This design was run with a modified .lib file in place of the original IHP SG13G2 PDK's. Gate delays, capacitances and power were changed (see the excerpt below), so these are not the results of the original IHP SG13G2. The PDK's .lef, .gds and wire RC files are unchanged.

## src/rtl/instr_link_arbiter_pkg.sv

```systemverilog
// Shared definitions for the instruction link arbiter and its round-robin
// picker: FSM state type and default parameter values.
// The optional frame watchdog is enabled by defining INSTR_ARB_TIMEOUT_EN
// at build time (disabled by default).
package instr_link_arbiter_pkg;

  typedef enum logic [1:0] {
    ST_IDLE  = 2'd0,
    ST_GRANT = 2'd1,
    ST_WAIT  = 2'd2,
    ST_XFER  = 2'd3
  } arb_state_e;

  localparam int unsigned DEF_NUM_SRC    = 4;
  localparam int unsigned DEF_DATA_WIDTH = 32;
  localparam int unsigned DEF_FRAME_LEN  = 4;
  localparam int unsigned DEF_TIMEOUT    = 16;

endpackage

```

## src/rtl/instr_link_arbiter_rr_pick.sv

```systemverilog
// rr_pick: combinational round-robin picker.
// Scans req starting at ptr+1 (wrapping) and returns the first set index.
// Ports:
//   req    in  N   request vector
//   ptr    in  PW  index of the previous winner (lowest priority now)
//   winner out PW  selected index (0 when valid is low)
//   valid  out 1   at least one request is set
module rr_pick #(
  parameter int unsigned N  = 4,
  parameter int unsigned PW = (N > 1) ? $clog2(N) : 1
) (
  input  logic [N-1:0]  req,
  input  logic [PW-1:0] ptr,
  output logic [PW-1:0] winner,
  output logic          valid
);

  // Walk offsets from N (lowest priority, ptr itself) down to 1 (highest
  // priority, ptr+1); later hits overwrite earlier ones.
  always_comb begin
    winner = '0;
    valid  = 1'b0;
    for (int unsigned k = 0; k < N; k++) begin
      int unsigned   idx;
      logic [PW-1:0] sel;
      idx = (32'(ptr) + N - k) % N;
      sel = PW'(idx);
      if (req[sel]) begin
        winner = sel;
        valid  = 1'b1;
      end
    end
  end

endmodule

```

## src/rtl/instr_link_arbiter.sv

```systemverilog
// instr_link_arbiter: shares one downstream instruction link between
// NUM_SRC framing encoders. Requests are granted round-robin, one frame of
// FRAME_LEN words at a time, and the owner's words are registered onto
// out_en/out_data with one cycle of latency.
// Optional watchdog: define INSTR_ARB_TIMEOUT_EN to abort a frame after
// TIMEOUT cycles without an owner word; otherwise timeout is tied low.
// Ports:
//   sys_clk   in   clock, posedge
//   sys_rstn  in   asynchronous active-low reset
//   req       in   per-source frame request (level)
//   grant     out  one-hot single-cycle grant pulse
//   in_en     in   per-source word valid
//   in_data   in   per-source words, source i at [i*DATA_WIDTH +: DATA_WIDTH]
//   out_ready in   downstream can accept a full frame
//   out_en    out  output word valid
//   out_data  out  output word
//   busy      out  link owned
//   stray_err out  sticky: word seen from a non-owner or outside a frame
//   timeout   out  single-cycle pulse when a frame is aborted
module instr_link_arbiter
  import instr_link_arbiter_pkg::*;
#(
  parameter int unsigned NUM_SRC    = DEF_NUM_SRC,
  parameter int unsigned DATA_WIDTH = DEF_DATA_WIDTH,
  parameter int unsigned FRAME_LEN  = DEF_FRAME_LEN,
  parameter int unsigned TIMEOUT    = DEF_TIMEOUT
) (
  input  logic                          sys_clk,
  input  logic                          sys_rstn,
  input  logic [NUM_SRC-1:0]            req,
  output logic [NUM_SRC-1:0]            grant,
  input  logic [NUM_SRC-1:0]            in_en,
  input  logic [NUM_SRC*DATA_WIDTH-1:0] in_data,
  input  logic                          out_ready,
  output logic                          out_en,
  output logic [DATA_WIDTH-1:0]         out_data,
  output logic                          busy,
  output logic                          stray_err,
  output logic                          timeout
);

  localparam int unsigned PW = $clog2(NUM_SRC);
  localparam int unsigned CW = $clog2(FRAME_LEN + 1);

  if (NUM_SRC < 2 || NUM_SRC > 8 || FRAME_LEN < 1 || TIMEOUT < 1) begin : g_param_check
    $error("instr_link_arbiter: parameter out of range");
  end

  arb_state_e          state, state_nxt;
  logic [PW-1:0]       owner, ptr, winner;
  logic                win_valid;
  logic [CW-1:0]       word_cnt;
  logic [NUM_SRC-1:0]  owner_mask;
  logic                in_frame, own_word, last_word, start_grant, abort;

  rr_pick #(
    .N  (NUM_SRC),
    .PW (PW)
  ) u_rr_pick (
    .req    (req),
    .ptr    (ptr),
    .winner (winner),
    .valid  (win_valid)
  );

  assign in_frame    = (state == ST_WAIT) || (state == ST_XFER);
  assign owner_mask  = NUM_SRC'(1) << owner;
  assign own_word    = in_frame && in_en[owner];
  assign last_word   = own_word && ((word_cnt + CW'(1)) == CW'(FRAME_LEN));
  assign start_grant = (state == ST_IDLE) && win_valid && out_ready;

`ifdef INSTR_ARB_TIMEOUT_EN
  localparam int unsigned TW = $clog2(TIMEOUT + 1);

  logic [TW-1:0] wdog;
  logic          timeout_q;

  // Counts silent cycles inside a frame; restarts on every owner word.
  assign abort = in_frame && !in_en[owner] && ((wdog + TW'(1)) == TW'(TIMEOUT));

  always_ff @(posedge sys_clk or negedge sys_rstn) begin
    if (!sys_rstn) begin
      wdog      <= '0;
      timeout_q <= 1'b0;
    end else begin
      timeout_q <= abort;
      if (!in_frame || own_word || abort) wdog <= '0;
      else                                wdog <= wdog + TW'(1);
    end
  end

  assign timeout = timeout_q;
`else
  assign abort   = 1'b0;
  assign timeout = 1'b0;
`endif

  // State register
  always_ff @(posedge sys_clk or negedge sys_rstn) begin
    if (!sys_rstn) state <= ST_IDLE;
    else           state <= state_nxt;
  end

  // Next-state logic
  always_comb begin
    state_nxt = state;
    case (state)
      ST_IDLE:  if (start_grant) state_nxt = ST_GRANT;
      ST_GRANT: state_nxt = ST_WAIT;
      ST_WAIT, ST_XFER: begin
        if (last_word || abort) state_nxt = ST_IDLE;
        else if (own_word)      state_nxt = ST_XFER;
      end
      default:  state_nxt = ST_IDLE;
    endcase
  end

  // Outputs decoded from state
  always_comb begin
    grant = '0;
    busy  = (state != ST_IDLE);
    if (state == ST_GRANT) grant = owner_mask;
  end

  // Owner, round-robin pointer, word counter, datapath and error flag
  always_ff @(posedge sys_clk or negedge sys_rstn) begin
    if (!sys_rstn) begin
      owner     <= '0;
      ptr       <= PW'(NUM_SRC - 1);
      word_cnt  <= '0;
      out_en    <= 1'b0;
      out_data  <= '0;
      stray_err <= 1'b0;
    end else begin
      if (start_grant) begin
        owner <= winner;
        ptr   <= winner;
      end

      if (!in_frame || last_word) word_cnt <= '0;
      else if (own_word)          word_cnt <= word_cnt + CW'(1);

      out_en <= own_word;
      if (own_word) out_data <= in_data[owner*DATA_WIDTH +: DATA_WIDTH];

      // Only the owner may drive words, and only inside WAIT/XFER.
      if (|(in_en & ~(in_frame ? owner_mask : '0))) stray_err <= 1'b1;
    end
  end

endmodule

```

## config.mk

```make
export PLATFORM = ihp-sg13g2
export DESIGN_NAME = instr_link_arbiter
export DESIGN_NICKNAME = d
export VERILOG_FILES = /design/src/rtl/instr_link_arbiter_pkg.sv /design/src/rtl/instr_link_arbiter_rr_pick.sv /design/src/rtl/instr_link_arbiter.sv
export SDC_FILE = /design/constraint.sdc
export NUM_CORES = 1
export LEC_CHECK = 0
export BUFFER_PORTS_ARGS = -buffer_cell sg13g2_buf_2
export CAP_MARGIN = 20
export CORE_ASPECT_RATIO = 0.8
export CORE_MARGIN = 20
export CORE_UTILIZATION = 42
export CTS_BUF_LIST = sg13g2_buf_16
export DETAILED_ROUTE_END_ITERATION = 8
export LIB_FILES = /design/modified/sg13g2_stdcell_typ_1p20V_25C.lib
export PLACE_DENSITY = 0.77
export SLEW_MARGIN = 10
export SYNTH_ARGS = -nofsm -noshare
export SYNTH_HDL_FRONTEND = slang
export SYNTH_SLANG_ARGS = --single-unit
```

## constraint.sdc

```tcl
create_clock -name sys_clk -period 3.4 [get_ports sys_clk]
set_input_delay 1.02 -clock sys_clk [delete_from_list [all_inputs] [get_ports sys_clk]]
set_output_delay 1.02 -clock sys_clk [all_outputs]
set_load 0.005 [all_outputs]
```

## ihp-sg13g2_excerpts/config.mk

```make
# Some lines of ihp-sg13g2/config.mk
# The design's config.mk overrides what is set with ?=.
export DONT_USE_CELLS += \
sg13g2_lgcp_1 \
sg13g2_sighold \
sg13g2_slgcp_1 \
sg13g2_dfrbp_2
export CORE_MARGIN ?= 17.5
export PLACE_DENSITY ?= 0.65
export MIN_ROUTING_LAYER    ?= Metal2
export MAX_ROUTING_LAYER    ?= Metal5
```

## ihp-sg13g2_excerpts/tech.lef

```lef
# Some lines of ihp-sg13g2/lef/sg13g2_tech.lef
LAYER Metal2
  TYPE ROUTING ;
  DIRECTION VERTICAL ;
  PITCH 0.48 ;
  WIDTH 0.20 ;
END Metal2
LAYER Metal3
  TYPE ROUTING ;
  DIRECTION HORIZONTAL ;
  PITCH 0.42 ;
  WIDTH 0.20 ;
END Metal3
LAYER Metal4
  TYPE ROUTING ;
  DIRECTION VERTICAL ;
  PITCH 0.48 ;
  WIDTH 0.20 ;
END Metal4
LAYER Metal5
  TYPE ROUTING ;
  DIRECTION HORIZONTAL ;
  PITCH 0.42 ;
  WIDTH 0.20 ;
END Metal5
# Some lines of ihp-sg13g2/lef/sg13g2_stdcell.lef
SITE CoreSite
  CLASS CORE ;
  SIZE 0.48 BY 3.78 ;
END CoreSite
```

## ihp-sg13g2_excerpts/setRC.tcl

```tcl
# Some lines of ihp-sg13g2/setRC.tcl
# Resistance in kohm and capacitance in pF, per um of wire. Final timing uses extracted values instead.
set_layer_rc -layer Metal2 -resistance 2.53519E-03 -capacitance 1.69121E-04
set_layer_rc -layer Metal3 -resistance 1.54329E-03 -capacitance 1.82832E-04
set_layer_rc -layer Metal4 -resistance 6.31424E-04 -capacitance 1.66454E-04
set_layer_rc -layer Metal5 -resistance 6.84051E-04 -capacitance 8.57431E-05
set_wire_rc -signal -resistance 2.07259E-03 -capacitance 1.73072E-04
set_wire_rc -clock -resistance 2.48603E-03 -capacitance 1.44812E-04
```

## ihp-sg13g2_excerpts/modified/cells.lib

```liberty
/* modified .lib: these are not the original PDK's values */
/* An excerpt, not the whole library; the values are the modified ones that the flow read. It holds,
   for a selection of cell families, the type with the most instances after synthesis of the first
   run. It also covers part of the worst setup path after layout of the first run. Some of that
   path's arcs have their delay table, with only the index points near the path's slews and loads.
   Where several tables fit an arc's edges, the slowest sets its delay; tables that set no delay on
   this path are left out. The other tables are samples, cut to their first index points. Other
   cells, attributes and tables are omitted. */
/* /design/modified/sg13g2_stdcell_typ_1p20V_25C.lib (modified) */
library (sg13g2_stdcell_typ_1p20V_25C) {
  delay_model : table_lookup;
  capacitive_load_unit (1,pf);
  leakage_power_unit : "1pW";
  time_unit : "1ns";
  voltage_unit : "1V";
  input_threshold_pct_fall : 50;
  input_threshold_pct_rise : 50;
  nom_voltage : 1.2;
  output_threshold_pct_fall : 50;
  output_threshold_pct_rise : 50;
  slew_lower_threshold_pct_fall : 20;
  slew_lower_threshold_pct_rise : 20;
  slew_upper_threshold_pct_fall : 80;
  slew_upper_threshold_pct_rise : 80;
  power_lut_template (POWER_7x7ds1) {
    variable_1 : input_transition_time;
    variable_2 : total_output_net_capacitance;
  }
  lu_table_template (TIMING_DELAY_7x7ds1) {
    variable_1 : input_net_transition;
    variable_2 : total_output_net_capacitance;
  }
  power_lut_template (passive_POWER_7x1ds1) {
    variable_1 : input_transition_time;
  }
  cell (sg13g2_a21o_1) {
    area : 12.7008;
    cell_leakage_power : 269.103;
    pin (X) {
      direction : "output";
      function : "((A1*A2)+B1)";
      timing () {
        related_pin : "A1";
        timing_sense : positive_unate;
        timing_type : combinational;
        cell_rise (TIMING_DELAY_7x7ds1) {
          index_1 ("0.0186, 0.0966");
          index_2 ("0.001, 0.0234");
          values ( \
            "0.0936917, 0.175694", \
            "0.135306, 0.217452" \
          );
        }
      }
    }
    pin (A1) {
      direction : "input";
      capacitance : 0.0025817;
    }
    pin (A2) {
      direction : "input";
      capacitance : 0.00266697;
    }
    pin (B1) {
      direction : "input";
      capacitance : 0.00250005;
    }
  }
  cell (sg13g2_and3_1) {
    area : 12.7008;
    cell_leakage_power : 262.525;
    pin (X) {
      direction : "output";
      function : "(A*B*C)";
      timing () {
        related_pin : "A";
        timing_sense : positive_unate;
        timing_type : combinational;
        cell_rise (TIMING_DELAY_7x7ds1) {
          index_1 ("0.0186, 0.0966");
          index_2 ("0.001, 0.0234");
          values ( \
            "0.0566373, 0.10427", \
            "0.076671, 0.124625" \
          );
        }
      }
    }
    pin (A) {
      direction : "input";
      capacitance : 0.00278929;
    }
    pin (B) {
      direction : "input";
      capacitance : 0.00276585;
    }
    pin (C) {
      direction : "input";
      capacitance : 0.00277473;
    }
  }
  cell (sg13g2_buf_1) {
    area : 7.2576;
    pin (X) {
      direction : "output";
      function : "A";
      timing () {
        related_pin : "A";
        timing_sense : positive_unate;
        timing_type : combinational;
        cell_rise (TIMING_DELAY_7x7ds1) {
          index_1 ("0.0186, 0.0966, 0.174, 0.3294");
          index_2 ("0.0234, 0.039, 0.0648, 0.108");
          values ( \
            "0.133765, 0.184314, 0.26775, 0.407124", \
            "0.173104, 0.223735, 0.30704, 0.446628", \
            "0.198104, 0.248638, 0.332084, 0.471484", \
            "0.235137, 0.285576, 0.368645, 0.507882" \
          );
        }
      }
    }
    pin (A) {
      direction : "input";
      capacitance : 0.00187861;
    }
  }
  cell (sg13g2_buf_2) {
    area : 9.072;
    pin (X) {
      direction : "output";
      function : "A";
      timing () {
        related_pin : "A";
        timing_sense : positive_unate;
        timing_type : combinational;
        cell_fall (TIMING_DELAY_7x7ds1) {
          index_1 ("0.0186, 0.0966, 0.174");
          index_2 ("0.001, 0.0468");
          values ( \
            "0.0708153, 0.142179", \
            "0.112901, 0.185773", \
            "0.140571, 0.215652" \
          );
        }
      }
    }
    pin (A) {
      direction : "input";
      capacitance : 0.00217399;
    }
  }
  cell (sg13g2_buf_8) {
    area : 23.5872;
    cell_leakage_power : 595.713;
    pin (X) {
      direction : "output";
      function : "A";
      internal_power () {
        related_pin : "A";
        rise_power (POWER_7x7ds1) {
          index_1 ("0.0186, 0.0966");
          index_2 ("0.001, 0.1872, 0.312");
          values ( \
            "0.0273104, 0.0304339, 0.0305919", \
            "0.0267725, 0.0289338, 0.0296811" \
          );
        }
      }
    }
    pin (A) {
      direction : "input";
      capacitance : 0.0071096;
    }
  }
  cell (sg13g2_dfrbpq_1) {
    area : 48.9888;
    cell_leakage_power : 576.883;
    pin (Q) {
      direction : "output";
      function : "IQ";
      timing () {
        related_pin : "CLK";
        timing_sense : non_unate;
        timing_type : rising_edge;
        cell_rise (TIMING_DELAY_7x7ds1) {
          index_1 ("0.0186, 0.0966, 0.174");
          index_2 ("0.001, 0.0234, 0.039");
          values ( \
            "0.156312, 0.221556, 0.264872", \
            "0.193883, 0.259702, 0.303134", \
            "0.219552, 0.28525, 0.328671" \
          );
        }
      }
    }
    pin (CLK) {
      direction : "input";
      capacitance : 0.00254811;
      internal_power () {
        rise_power (passive_POWER_7x1ds1) {
          index_1 ("0.0186, 0.0966");
          values ( \
            "0.00817463, 0.00788877" \
          );
        }
      }
    }
    pin (D) {
      direction : "input";
      capacitance : 0.00130605;
    }
    pin (RESET_B) {
      direction : "input";
      capacitance : 0.00467973;
    }
    ff (IQ,IQN) {
      clear : "RESET_B'";
      clocked_on : "CLK";
      next_state : "D";
    }
  }
  cell (sg13g2_inv_1) {
    area : 5.4432;
    cell_leakage_power : 72.4537;
    pin (Y) {
      direction : "output";
      function : "!(A)";
      timing () {
        related_pin : "A";
        timing_sense : negative_unate;
        timing_type : combinational;
        cell_rise (TIMING_DELAY_7x7ds1) {
          index_1 ("0.0186, 0.0966");
          index_2 ("0.001, 0.0234");
          values ( \
            "0.0150122, 0.0619747", \
            "0.0290784, 0.0929867" \
          );
        }
      }
    }
    pin (A) {
      direction : "input";
      capacitance : 0.00226529;
    }
  }
  cell (sg13g2_mux2_1) {
    area : 18.144;
    pin (X) {
      direction : "output";
      function : "(!S*A0)+(S*A1)";
      timing () {
        related_pin : "S";
        timing_sense : negative_unate;
        timing_type : combinational;
        when : "(A0 * !A1)";
        cell_fall (TIMING_DELAY_7x7ds1) {
          index_1 ("0.0966, 0.174, 0.3294");
          index_2 ("0.001, 0.0234");
          values ( \
            "0.201231, 0.278456", \
            "0.226121, 0.303209", \
            "0.261825, 0.339023" \
          );
        }
      }
    }
    pin (A0) {
      direction : "input";
      capacitance : 0.00241908;
    }
    pin (A1) {
      direction : "input";
      capacitance : 0.00250961;
    }
    pin (S) {
      direction : "input";
      capacitance : 0.00439377;
    }
  }
  cell (sg13g2_mux4_1) {
    area : 38.1024;
    cell_leakage_power : 790.457;
    pin (X) {
      direction : "output";
      function : "(A0*(!S0*!S1))+(A1*(S0*!S1))+(A2*(!S0*S1))+(A3*(S0*S1))";
      timing () {
        related_pin : "A3";
        timing_sense : positive_unate;
        timing_type : combinational;
        cell_fall (TIMING_DELAY_7x7ds1) {
          index_1 ("0.0186, 0.0966");
          index_2 ("0.0234, 0.039");
          values ( \
            "0.295531, 0.342379", \
            "0.331147, 0.378297" \
          );
        }
      }
      internal_power () {
        related_pin : "S1";
        rise_power (POWER_7x7ds1) {
          index_1 ("0.0186, 0.0966, 0.174");
          index_2 ("0.001, 0.0234");
          values ( \
            "0.00498243, 0.0051829", \
            "0.00517901, 0.00542182", \
            "0.00536122, 0.00554487" \
          );
        }
      }
    }
    pin (A0) {
      direction : "input";
      capacitance : 0.00242069;
    }
    pin (A1) {
      direction : "input";
      capacitance : 0.00240097;
    }
    pin (A2) {
      direction : "input";
      capacitance : 0.00241951;
    }
    pin (A3) {
      direction : "input";
      capacitance : 0.00247324;
    }
    pin (S0) {
      direction : "input";
      capacitance : 0.00717644;
    }
    pin (S1) {
      direction : "input";
      capacitance : 0.0043657;
    }
  }
  cell (sg13g2_nand2_1) {
    area : 7.2576;
    cell_leakage_power : 73.9335;
    pin (Y) {
      direction : "output";
      function : "!(A*B)";
    }
    pin (A) {
      direction : "input";
      capacitance : 0.00288593;
    }
    pin (B) {
      direction : "input";
      capacitance : 0.00297812;
    }
  }
  cell (sg13g2_nand2_2) {
    area : 10.8864;
    pin (Y) {
      direction : "output";
      function : "!(A*B)";
      timing () {
        related_pin : "B";
        timing_sense : negative_unate;
        timing_type : combinational;
        cell_rise (TIMING_DELAY_7x7ds1) {
          index_1 ("0.0186, 0.0966, 0.174");
          index_2 ("0.001, 0.0468");
          values ( \
            "0.0189518, 0.06955", \
            "0.037555, 0.102798", \
            "0.0471235, 0.129395" \
          );
        }
      }
    }
    pin (A) {
      direction : "input";
      capacitance : 0.00559162;
    }
    pin (B) {
      direction : "input";
      capacitance : 0.00571313;
    }
  }
  cell (sg13g2_nor2_1) {
    area : 7.2576;
    cell_leakage_power : 72.1434;
    pin (Y) {
      direction : "output";
      function : "!(A+B)";
      timing () {
        related_pin : "A";
        timing_sense : negative_unate;
        timing_type : combinational;
        cell_rise (TIMING_DELAY_7x7ds1) {
          index_1 ("0.0186, 0.0966");
          index_2 ("0.001, 0.0234");
          values ( \
            "0.0436258, 0.179834", \
            "0.068235, 0.212202" \
          );
        }
      }
    }
    pin (A) {
      direction : "input";
      capacitance : 0.00310149;
    }
    pin (B) {
      direction : "input";
      capacitance : 0.00297744;
    }
  }
  cell (sg13g2_o21ai_1) {
    area : 9.072;
    cell_leakage_power : 189.96;
    pin (Y) {
      direction : "output";
      function : "!((A1+A2)*B1)";
      timing () {
        related_pin : "A1";
        timing_sense : negative_unate;
        timing_type : combinational;
        cell_rise (TIMING_DELAY_7x7ds1) {
          index_1 ("0.0186, 0.0966, 0.174");
          index_2 ("0.001, 0.0234, 0.039");
          values ( \
            "0.0487943, 0.163248, 0.241618", \
            "0.0696043, 0.186903, 0.265481", \
            "0.0831353, 0.207148, 0.286013" \
          );
        }
      }
    }
    pin (A1) {
      direction : "input";
      capacitance : 0.00343898;
    }
    pin (A2) {
      direction : "input";
      capacitance : 0.00340741;
    }
    pin (B1) {
      direction : "input";
      capacitance : 0.00327382;
    }
  }
  cell (sg13g2_or4_1) {
    area : 14.5152;
    cell_leakage_power : 106.734;
    pin (X) {
      direction : "output";
      function : "(A+B+C+D)";
      timing () {
        related_pin : "A";
        timing_sense : positive_unate;
        timing_type : combinational;
        cell_rise (TIMING_DELAY_7x7ds1) {
          index_1 ("0.0186, 0.0966, 0.174");
          index_2 ("0.001, 0.0234, 0.039");
          values ( \
            "0.051338, 0.104265, 0.137846", \
            "0.0840788, 0.13689, 0.170482", \
            "0.106703, 0.160453, 0.193922" \
          );
        }
      }
    }
    pin (A) {
      direction : "input";
      capacitance : 0.00297603;
    }
    pin (B) {
      direction : "input";
      capacitance : 0.00287172;
    }
    pin (C) {
      direction : "input";
      capacitance : 0.00283405;
    }
    pin (D) {
      direction : "input";
      capacitance : 0.00273963;
    }
  }
  cell (sg13g2_tielo) {
    area : 7.2576;
    cell_leakage_power : 60.1619;
    pin (L_LO) {
      direction : "output";
      function : "0";
    }
  }
  cell (sg13g2_xnor2_1) {
    area : 14.5152;
    cell_leakage_power : 188.924;
    pin (Y) {
      direction : "output";
      function : "!(A^B)";
      timing () {
        related_pin : "A";
        timing_sense : non_unate;
        timing_type : combinational;
        cell_rise (TIMING_DELAY_7x7ds1) {
          index_1 ("0.0186, 0.0966");
          index_2 ("0.001, 0.0234");
          values ( \
            "0.041341, 0.141675", \
            "0.0622727, 0.166123" \
          );
        }
      }
    }
    pin (A) {
      direction : "input";
      capacitance : 0.00517205;
    }
    pin (B) {
      direction : "input";
      capacitance : 0.00468125;
    }
  }
}
```

(results with the modified .lib)
### Use of the excerpt's cells after synthesis of the first run

Cells by type:

| library cell | count | area (um2) |
|---|---|---|
| dfrbpq_1 | 43 | 2106.5 |
| mux4_1 | 33 | 1257.4 |
| mux2_1 | 33 | 598.8 |
| inv_1 | 8 | 43.5 |
| nor2_1 | 7 | 50.8 |
| nand2_1 | 6 | 43.5 |
| buf_8 | 5 | 117.9 |
| a21o_1 | 5 | 63.5 |
| buf_2 | 4 | 36.3 |
| o21ai_1 | 4 | 36.3 |
| buf_1 | 4 | 29.0 |
| and3_1 | 2 | 25.4 |
| or4_1 | 1 | 14.5 |
| xnor2_1 | 1 | 14.5 |
| nand2_2 | 1 | 10.9 |
| tielo | 1 | 7.3 |
| types not in the excerpt (12) | 27 | 264.8 |
| all cells | 185 | 4721.0 |

### Slew, load and delay along the final worst setup path of the first run

With extracted wires. A load is pins plus wire; the timer also models wire resistance, so a delay can differ from the table's value at that load.

| start of the path | value |
|---|---|
| path kind | input-to-reg |
| input arrival | 1.0200 ns |

Arc by arc:

| library cell | pins | edge in and out | input wire delay (ns) | slew at the input (ns) | output load (pF) | cell delay (ns) | output arrival (ns) |
|---|---|---|---|---|---|---|---|
| buf_2 | A to X | fall to fall | 0.0000 | 0.0001 | 0.0117 | 0.0773 | 1.0974 |
| mux4_1 | A3 to X | fall to fall | 0.0001 | 0.0343 | 0.0296 | 0.3211 | 1.4186 |
| nand2_2 | B to Y | fall to rise | 0.0007 | 0.1363 | 0.0192 | 0.0718 | 1.4910 |
| buf_1 | A to X | rise to rise | 0.0002 | 0.0538 | 0.0374 | 0.1965 | 1.6877 |
| buf_1 | A to X | rise to rise | 0.0005 | 0.1831 | 0.0444 | 0.2680 | 1.9562 |
| mux2_1 | S to X | rise to fall | 0.0004 | 0.2158 | 0.0043 | 0.2472 | 2.2039 |

| at the end point | value |
|---|---|
| arrival | 2.2039 ns |
| required time | 3.4569 ns |
| setup slack | 1.2530 ns |

(results with the modified .lib)
==> results.cfg, run 1 <==
[hold_path]
min_path_type = reg -> reg
hold_start = word_cnt[2]
holdPathEnd = word_cnt[2]
hold_path_depth = 1

[timing]
period_needed_ns = 2.15
setup_violations = 0
fin_skew_ns = 0.00239
setup_tns_ns = 0
grt_setup_unrepaired = false
hold_viol = 0
max_slew.worst_pin.slew_ns = 0.413
hold-worst-slack_ns = 0.249
clock.fmax_mhz = 466
relSlewSlack = 0.835
fin_crit_sh = 0.631
drv_fanout = 0
drv_slew = 0

[yosys]
syn_avg_cell_area_um2 = 25.5
ys_seq_area_frac = 0.446
yosysTopAreaCell = dfrbpq_1
synthTopCellsByArea = dfrbpq_1 45%, mux4_1 27%, mux2_1 13%, buf_8 2.5%, a21o_1 1.3%
synthesis.nets = 324
ys_ff_latch = 43
synth_area_um2 = 4720
syn_inst = 185
synth_cell_type_count = 28
yosys_warnings = 1
synth_top_area_share = 0.446

[power]
leakagePower_uw = 0.329
ir_drop_mv = 6.05
p_per_area_nw_per_um2 = 316

[grt]
grt_overflow_total = 0
grt_pass1_vias = 2462
grtUsageTotal = 0.0802
grt_first_pass_wirelength_mm = 18.6
grt_max_degree = 9
antenna_found_initial = 0

[critical_path]
worst_r2r_endpoint = out_data[1]
reg2reg_depth = 5
crit_type = in -> reg
crit_path_start_kind = input pin
end_kind = flip-flop
timing.rr.start = owner[1]
critPathArrivalTime_ns = 2.20
path_max_fanout = 8
regToRegSetupSlack_ns = 1.51
crit_required_ns = 3.46

[floorplanning]
nWellTaps = 0
io-pin-count = 179
fp.dieH_um = 135
dieArea_um2 = 21400
fp-row-count = 24
core-area_um2 = 10700
die_x_um = 159
start_util = 0.441

[route]
detail_route.vias_per_cell = 5.76
drc = 0
drt_first_pass_iters = 5
post_drt_wl_per_cell_um = 33.0
drt_iter0_drc = 112
vias = 2219
finalWirelength_mm = 12.7
antenna_left = 0

[flow_run]
drv_cap = 0

[placement]
place.gp.congestion = 0.630
hpwl_mm = 11.2
placed_cell_area_um2 = 6300
port_buffers = 177

[layout]
area_growth_pct = 42.7
drive_gt1_frac = 0.486
postLayoutCellArea_um2 = 6740
nets = 521
nFillCells = 518
antenna_cells_inserted = 0

[clock_network]
ctsLongestPathBuffers = 2
cts-buffers-inserted = 9
htreeDepth = 3
cts.clk_slew.worst_paths_ns = 0.02
root_buffer = buf_16
cts_hold_repair.buffers = 0
ctsResizeCount = 0
cts_setup_buffers = 0
cts.sinks = 43
cts_tree = done
clock_latency_ns = 0.18

[run_status]
status = completed
final cells by class:
| cell class | instances | area (µm²) | share of cell area |
|---|---|---|---|
| repair buffers | 199 | 1770 | 0.262 |
| tie cells | 1 | 7.26 | 0.00108 |
| flip-flops and latches | 43 | 2110 | 0.313 |
| clock buffers | 9 | 408 | 0.0606 |
| multi-input cells | 120 | 2380 | 0.353 |
| clock inverters | 5 | 27.2 | 0.00404 |
| inverters | 8 | 43.5 | 0.00646 |
cells in the final DEF, fill, tap and decap left out, drive strengths merged, types with 2 or more instances in the layout:
master | netlist | final
o21ai | 4 | 4
nor3 | 3 | 3
nand2b | 5 | 5
buf | 13 | 208
inv | 8 | 13
a21oi | 5 | 5
and3 | 2 | 2
a21o | 5 | 5
mux2 | 33 | 33
nand2 | 7 | 7
nand3 | 4 | 4
a22oi | 2 | 2
nor2b | 2 | 2
mux4 | 33 | 33
nor2 | 7 | 7
dfrbpq | 43 | 43
logic make-up after synthesis:
family	after synthesis	synth area share
mux	66	0.393
simple gates	35	0.0665
buf+inv	21	0.0480
flops	43	0.446
other cells	1	0.00154
compound gates	17	0.0384
xor+xnor	2	0.00615
metrics by stage:
step | instances | worst slack (ns) | utilization | power (µW)
after CTS | 385 | 1.23 | 0.629 | 2150
after detailed placement | 371 | 1.03 | 0.588 | 1710
after global routing | 385 | 1.16 | 0.629 | 2250
final | 385 | 1.25 | 0.629 | 2130
after floorplan | 185 | 1.60 | - | 1440
after global placement | 371 | 1.09 | 0.588 | 1690
cells in the mapped netlist (all sizes together):
cell,count
dfrbpq,43
mux2,33
mux4,33
buf,13
inv,8
nand2,7
nor2,7
a21o,5
a21oi,5
nand2b,5
nand3,4
o21ai,4
nor3,3
a22oi,2
and3,2
nor2b,2
a221oi,1
and2,1
nand3b,1
nand4,1
or2,1
or4,1
tielo,1
xnor2,1
xor2,1
worst max-delay path by stage:
stage,startpoint,end,slack [ns],depth (start not counted)
floorplan,in_en[3],out_data[0],1.60,4
global placement,in_en[3],out_data[26],1.09,6
detailed placement,in_en[3],out_data[2],1.03,6
CTS,in_en[3],out_data[2],1.23,6
global route,in_en[3],out_data[2],1.16,6
finish,in_en[3],out_data[0],1.25,6
state kept, by name (all words and copies together) (netlist names):
| name | cells |
|---|---|
| word_cnt | 3 |
| out_en | 1 |
| out_data | 32 |
| ptr | 2 |
| stray_err | 1 |
| state | 2 |
| owner | 2 |
metal layers:
metal   track usage  wire, µm  share of wire  up-vias
Metal1            -         -              -     1177
Metal2        0.188      6330           0.50     1013
Metal3        0.139      6250           0.49       27
Metal4            0       131          0.010        2
Metal5            0        11        0.00086        -
where the power goes:
part	internal (µW)	total, µW	switching [µW]
clock network	287	428	141
registers	759	844	85.6
logic	486	856	370
worst max-delay path, cell delays in order:
cell and delay [ns]:
buf_2 0.08, mux4_1 0.32, nand2_2 0.07, buf_1 0.20, buf_1 0.27, mux2_1 0.25
Note: power is estimated with default switching activity, not from simulation.
==> run 2: changes to the inputs <==
--- a/config.mk
+++ b/config.mk
@@ -5,6 +5,7 @@
 export SDC_FILE = /design/constraint.sdc
 export NUM_CORES = 1
 export LEC_CHECK = 0
+export ABC_AREA = 1
 export BUFFER_PORTS_ARGS = -buffer_cell sg13g2_buf_2
 export CAP_MARGIN = 20
 export CORE_ASPECT_RATIO = 0.8
@@ -13,7 +14,7 @@
 export CTS_BUF_LIST = sg13g2_buf_16
 export DETAILED_ROUTE_END_ITERATION = 8
 export LIB_FILES = /design/modified/sg13g2_stdcell_typ_1p20V_25C.lib
-export PLACE_DENSITY = 0.77
+export PLACE_DENSITY = 0.76
 export SLEW_MARGIN = 10
 export SYNTH_ARGS = -nofsm -noshare
 export SYNTH_HDL_FRONTEND = slang
==> constraint.sdc (replaced) <==
create_clock -name sys_clk -period 2 [get_ports sys_clk]
set_input_delay 0.6 -clock sys_clk [delete_from_list [all_inputs] [get_ports sys_clk]]
set_output_delay 0.6 -clock sys_clk [all_outputs]
set_load 0.005 [all_outputs]
(results with the modified .lib)
==> results.cfg, run 2 <==
[run_status]
status = completed

[grt]
grt_first_pass_wirelength_mm = 22.5
grtUsageTotal = 0.0892
grt_max_degree = 9
grt_overflow_total = 0
grt_pass1_vias = 3252
antenna_found_initial = 0

[timing]
clock.fmax_mhz = 696
hold-worst-slack_ns = 0.257
grt_setup_unrepaired = false
fin_skew_ns = 0.00193
setup_tns_ns = 0
relSlewSlack = 0.898
period_needed_ns = 1.44
drv_fanout = 0
hold_viol = 0
fin_crit_sh = 0.718
drv_slew = 0
setup_violations = 0
max_slew.worst_pin.slew_ns = 0.255

[layout]
final_cell_mix = 178 x buf_2, 170 x nand2_1, 43 x dfrbpq_1, 42 x o21ai_1, 41 x nand3_1
nets = 740
largestRegisters = out_data (32), word_cnt (3)
largest-register = out_data
mostFrequentLayoutCell = buf_2
largest_reg_flops = 32
area_growth_pct = 42.2
antenna_cells_inserted = 0
drive_gt1_frac = 0.315

[yosys]
ys_ff_latch = 43
yosysTopAreaCell = dfrbpq_1
synth_cell_type_count = 21
syn_inst = 395
synth_ff_type = dfrbpq_1
synth.most_common_cell = nand2_1
synthTopCellsByArea = dfrbpq_1 42%, nand2_1 25%, o21ai_1 7.7%, nand3_1 7.5%, a21oi_1 6.2%
synthesis.nets = 534
syn_avg_cell_area_um2 = 12.6
synth_area_um2 = 4960
yosys_warnings = 1
synth_top_area_share = 0.425
ys_seq_area_frac = 0.425
synthTopCellsByCount = 170 x nand2_1, 43 x dfrbpq_1, 42 x o21ai_1

[clock_network]
cts.clk_slew.worst_paths_ns = 0.03
cts_tree = done
htreeDepth = 3
cts_setup_buffers = 0
root_buffer = buf_16
cts.sinks = 43
cts-buffers-inserted = 9
cts_hold_repair.buffers = 0
clock_latency_ns = 0.18
ctsLongestPathBuffers = 2
ctsResizeCount = 0

[floorplanning]
nWellTaps = 0
start_util = 0.434
core-area_um2 = 11400
fp.dieH_um = 137
io-pin-count = 179
dieArea_um2 = 22200
fp-row-count = 25
die_x_um = 161

[power]
leakagePower_uw = 0.323
p_sw_frac = 0.380
ir_drop_mv = 12.3
p_clk_frac = 0.198
seqPwrFrac = 0.384
pwr-share-comb = 0.418
p_per_area_nw_per_um2 = 523
p_int_uw = 2280
p_switching_uw = 1400

[critical_path]
crit_path_start_kind = flip-flop
critPathArrivalTime_ns = 0.84
slowest_delay_ns = 0.22
end_kind = output pin
crit_required_ns = 1.40
crit_buf_inv = 2
crit_type = reg -> out
path_max_fanout = 8
worst_path_dominant_cell_family = simple AND/OR/NAND/NOR gates
path_cells = nor2_2, inv_1, nor2_1, buf_2
slowest_stage = nor2_2

[route]
drt_iter0_drc = 155
drc = 0
antenna_left = 0
vias = 3257
drt_first_pass_iters = 4
finalWirelength_mm = 15.0
detail_route.vias_per_cell = 5.39
post_drt_wl_per_cell_um = 24.8

[hold_path]
min_path_type = reg -> reg

[placement]
place.gp.congestion = 0.600
hpwl_mm = 13.1
port_buffers = 177

[flow_run]
drv_cap = 0
## run 2: changes by cell type in the layout (fill, tap and decap cells not counted), sizes merged, moves of 17 or more
| cell | change |
|---|---|
| buf | +17 |
| nand2 | +164 |
| mux2 | -33 |
| mux4 | -33 |
| nand3 | +37 |
| a21oi | +29 |
| o21ai | +38 |
## run 2: area by class of cell
type	instances	area, µm²
flip-flops and latches	43	2110
clock buffers	9	408
clock inverters	5	27.2
fillers	666	4380
repair buffers	216	1890
multi-input cells	307	2480
tie cells	1	7.26
inverters	23	125
## run 2: routing by layer
metal	track usage	vias up	wire (µm)
Metal5	0	-	14
Metal4	0	4	258
Metal3	0.144	61	6790
Metal2	0.222	1469	7920
Metal1	-	1723	-
## run 2: kinds of logic after synthesis
group	after synthesis	synth area share
other cells	1	0.00146
simple gates	229	0.356
buf+inv	44	0.0728
xor+xnor	2	0.00585
flops	43	0.425
compound gates	76	0.139
## run 2: worst reg2reg max path, delay by kind of cell (launching register included)
family | cells | stage delay, ns
compound gates | 2 | 0.12
flops | 1 | 0.23
buf+inv | 4 | 0.66
simple gates | 3 | 0.19
## run 2: power by group through the flow
stage	clock network [µW]	logic [µW]	registers (µW)
floorplan	0	961	1400
global placement	0	1480	1420
detailed placement	0	1540	1420
CTS	742	1540	1420
global route	766	1760	1450
finish	729	1540	1420
## run 2: worst paths after layout
| path | from | to | slack (ns) | depth (start not counted) |
|---|---|---|---|---|
| min in group asynchronous | sys_rstn | out_data[29] | 0.66 | 1 |
| max in group asynchronous | sys_rstn | owner[0] | 0.81 | 3 |
| worst min register to register | word_cnt[2] | word_cnt[2] | 0.26 | 2 |
| worst max-delay path | owner[0] | grant[0] | 0.56 | 4 |
| worst min-delay path | word_cnt[2] | word_cnt[2] | 0.26 | 2 |
| worst max register to register | owner[0] | out_data[28] | 0.68 | 9 |
## run 2: through the flow
step / area [µm²] / worst slack (ns) / total power, µW / cells / utilization
after floorplan: 4960 / 0.848 / 2360 / 395 / -
after CTS: 7050 / 0.552 / 3710 / 604 / 0.617
final: 7050 / 0.563 / 3680 / 604 / 0.617
after detailed placement: 6610 / 0.490 / 2960 / 590 / 0.579
after global placement: 6610 / 0.552 / 2900 / 590 / 0.579
after global routing: 7050 / 0.489 / 3980 / 604 / 0.617
==> run 3: changes to the inputs <==
--- a/config.mk
+++ b/config.mk
@@ -14,7 +14,7 @@
 export CTS_BUF_LIST = sg13g2_buf_16
 export DETAILED_ROUTE_END_ITERATION = 8
 export LIB_FILES = /design/modified/sg13g2_stdcell_typ_1p20V_25C.lib
-export PLACE_DENSITY = 0.76
+export PLACE_DENSITY = 0.79
 export SLEW_MARGIN = 10
 export SYNTH_ARGS = -nofsm -noshare
 export SYNTH_HDL_FRONTEND = slang
==> constraint.sdc (replaced) <==
create_clock -name sys_clk -period 1.26 [get_ports sys_clk]
set_input_delay 0.378 -clock sys_clk [delete_from_list [all_inputs] [get_ports sys_clk]]
set_output_delay 0.378 -clock sys_clk [all_outputs]
set_load 0.005 [all_outputs]
(results with the modified .lib)
==> results.cfg, run 3 (same netlist as run 2, synthesis figures left out) <==
[layout]
drive_gt1_frac = 0.335
post-route-util = 0.628
mostFrequentLayoutCell = buf_2
postLayoutCellArea_um2 = 7170
largestRegisters = out_data (32), word_cnt (3)
final_cell_mix = 193 x buf_2, 170 x nand2_1, 43 x dfrbpq_1, 42 x o21ai_1, 41 x nand3_1
largest-register = out_data
largest_reg_flops = 32
area_growth_pct = 44.7
nets = 753
antenna_cells_inserted = 0

[timing]
period_needed_ns = 1.17
clock.fmax_mhz = 855
drv_slew = 0
max_slew.worst_pin.slew_ns = 0.252
fin_crit_sh = 0.928
fin_skew_ns = 0.00210
setup_tns_ns = 0
hold_viol = 0
drv_fanout = 0
hold-worst-slack_ns = 0.262
relSlewSlack = 0.900
grt_setup_unrepaired = false
setup_violations = 0

[run_status]
status = completed

[critical_path]
reg2reg_depth = 9
timing.rr.start = owner[0]
crit_path_start_kind = flip-flop
crit_required_ns = 0.88
slowest_stage = dfrbpq_1
end_kind = output pin
worst_r2r_endpoint = out_data[8]
critPathArrivalTime_ns = 0.79
path_max_fanout = 6
regToRegSetupSlack_ns = 0.15
slowest_delay_ns = 0.21
crit_buf_inv = 2
worstSetupPathDepth = 4
path_cells = inv_1, nand2_1, nor2_1, buf_2
crit_type = reg -> out
worst_path_dominant_cell_family = flip-flops

[route]
drt_iter0_drc = 193
drc = 0
vias = 3271
post_drt_wl_per_cell_um = 24.8
antenna_left = 0
finalWirelength_mm = 15.3
drt_first_pass_iters = 4
detail_route.vias_per_cell = 5.30

[power]
finalPower_uw = 5930
p_sw_frac = 0.378
ir_drop_mv = 27.0
seqPwrFrac = 0.377
p_switching_uw = 2240
p_per_area_nw_per_um2 = 827
p_int_uw = 3690
p_clk_frac = 0.197
leakagePower_uw = 0.318
pwr-share-comb = 0.426

[clock_network]
ctsLongestPathBuffers = 2
cts.clk_slew.worst_paths_ns = 0.03
clock_latency_ns = 0.18
cts-buffers-inserted = 9
cts_tree = done
root_buffer = buf_16
htreeDepth = 3
cts_hold_repair.buffers = 0
cts.sinks = 43

[grt]
antenna_found_initial = 0
grt_first_pass_wirelength_mm = 23.2
grt_pass1_vias = 3394
grt_overflow_total = 0
grtUsageTotal = 0.0915
grt_max_degree = 9

[floorplanning]
fp-row-count = 25
start_util = 0.434
core-area_um2 = 11400
nWellTaps = 0
die_x_um = 161
dieArea_um2 = 22200
fp.dieH_um = 137
io-pin-count = 179

[hold_path]
holdPathEnd = word_cnt[2]
hold_path_depth = 2
min_path_type = reg -> reg
hold_start = word_cnt[2]

[placement]
hpwl_mm = 13.3
placed_cell_area_um2 = 6710
port_buffers = 177
place.gp.congestion = 0.604

[flow_run]
drv_cap = 0
run 3: how the worst max path moves through the flow:
stage / startpoint / end / slack, ns
after global placement: in_en[3] / out_data[8] / 0.12
final: state[1] / grant[2] / 0.09
after detailed placement: in_en[3] / out_data[8] / 0.06
after floorplan: req[1] / owner[1] / 0.33
after global routing: owner[0] / grant[0] / 0.008
after CTS: owner[0] / grant[3] / 0.04
run 3: worst min-delay path, delay by kind of cell, from the launching register on:
family | cells | cell delay [ns]
buf+inv | 1 | 0.02
flops | 1 | 0.18
simple gates | 1 | 0.03
run 3: layout make-up:
type / instances / area, µm²
tie cells: 1 / 7.26
repair buffers: 229 / 2010
fillers: 649 / 4260
inverters: 23 / 129
clock inverters: 5 / 27.2
multi-input cells: 307 / 2480
flip-flops and latches: 43 / 2110
clock buffers: 9 / 408
run 3: what timing repair did:
action                                  in CTS  in global routing
endpoints found under the setup margin       0                 23
endpoints found under the hold margin        0                  0
resized for setup                            0                  4
setup buffers                                0                  3
run 3: layer usage:
metal	routed length, µm	GRT usage	up-vias
Metal1	-	-	1756
Metal5	0	0	-
Metal3	7130	0.153	77
Metal2	7850	0.220	1438
Metal4	313	0	0
run 3: power groups by stage:
stage                     clock network, µW  logic, µW  registers [µW]
after global routing                   1230       2910            2280
after global placement                    0       2400            2240
final                                  1170       2530            2240
after detailed placement                  0       2500            2250
after CTS                              1190       2520            2240
after floorplan                           0       1530            2220
run 3: through the flow:
step                setup slack (ns)  cells
floorplan                      0.330    395
finish                        0.0903    617
detailed placement            0.0601    600
global placement               0.120    600
CTS                           0.0440    614
global route                 0.00761    617
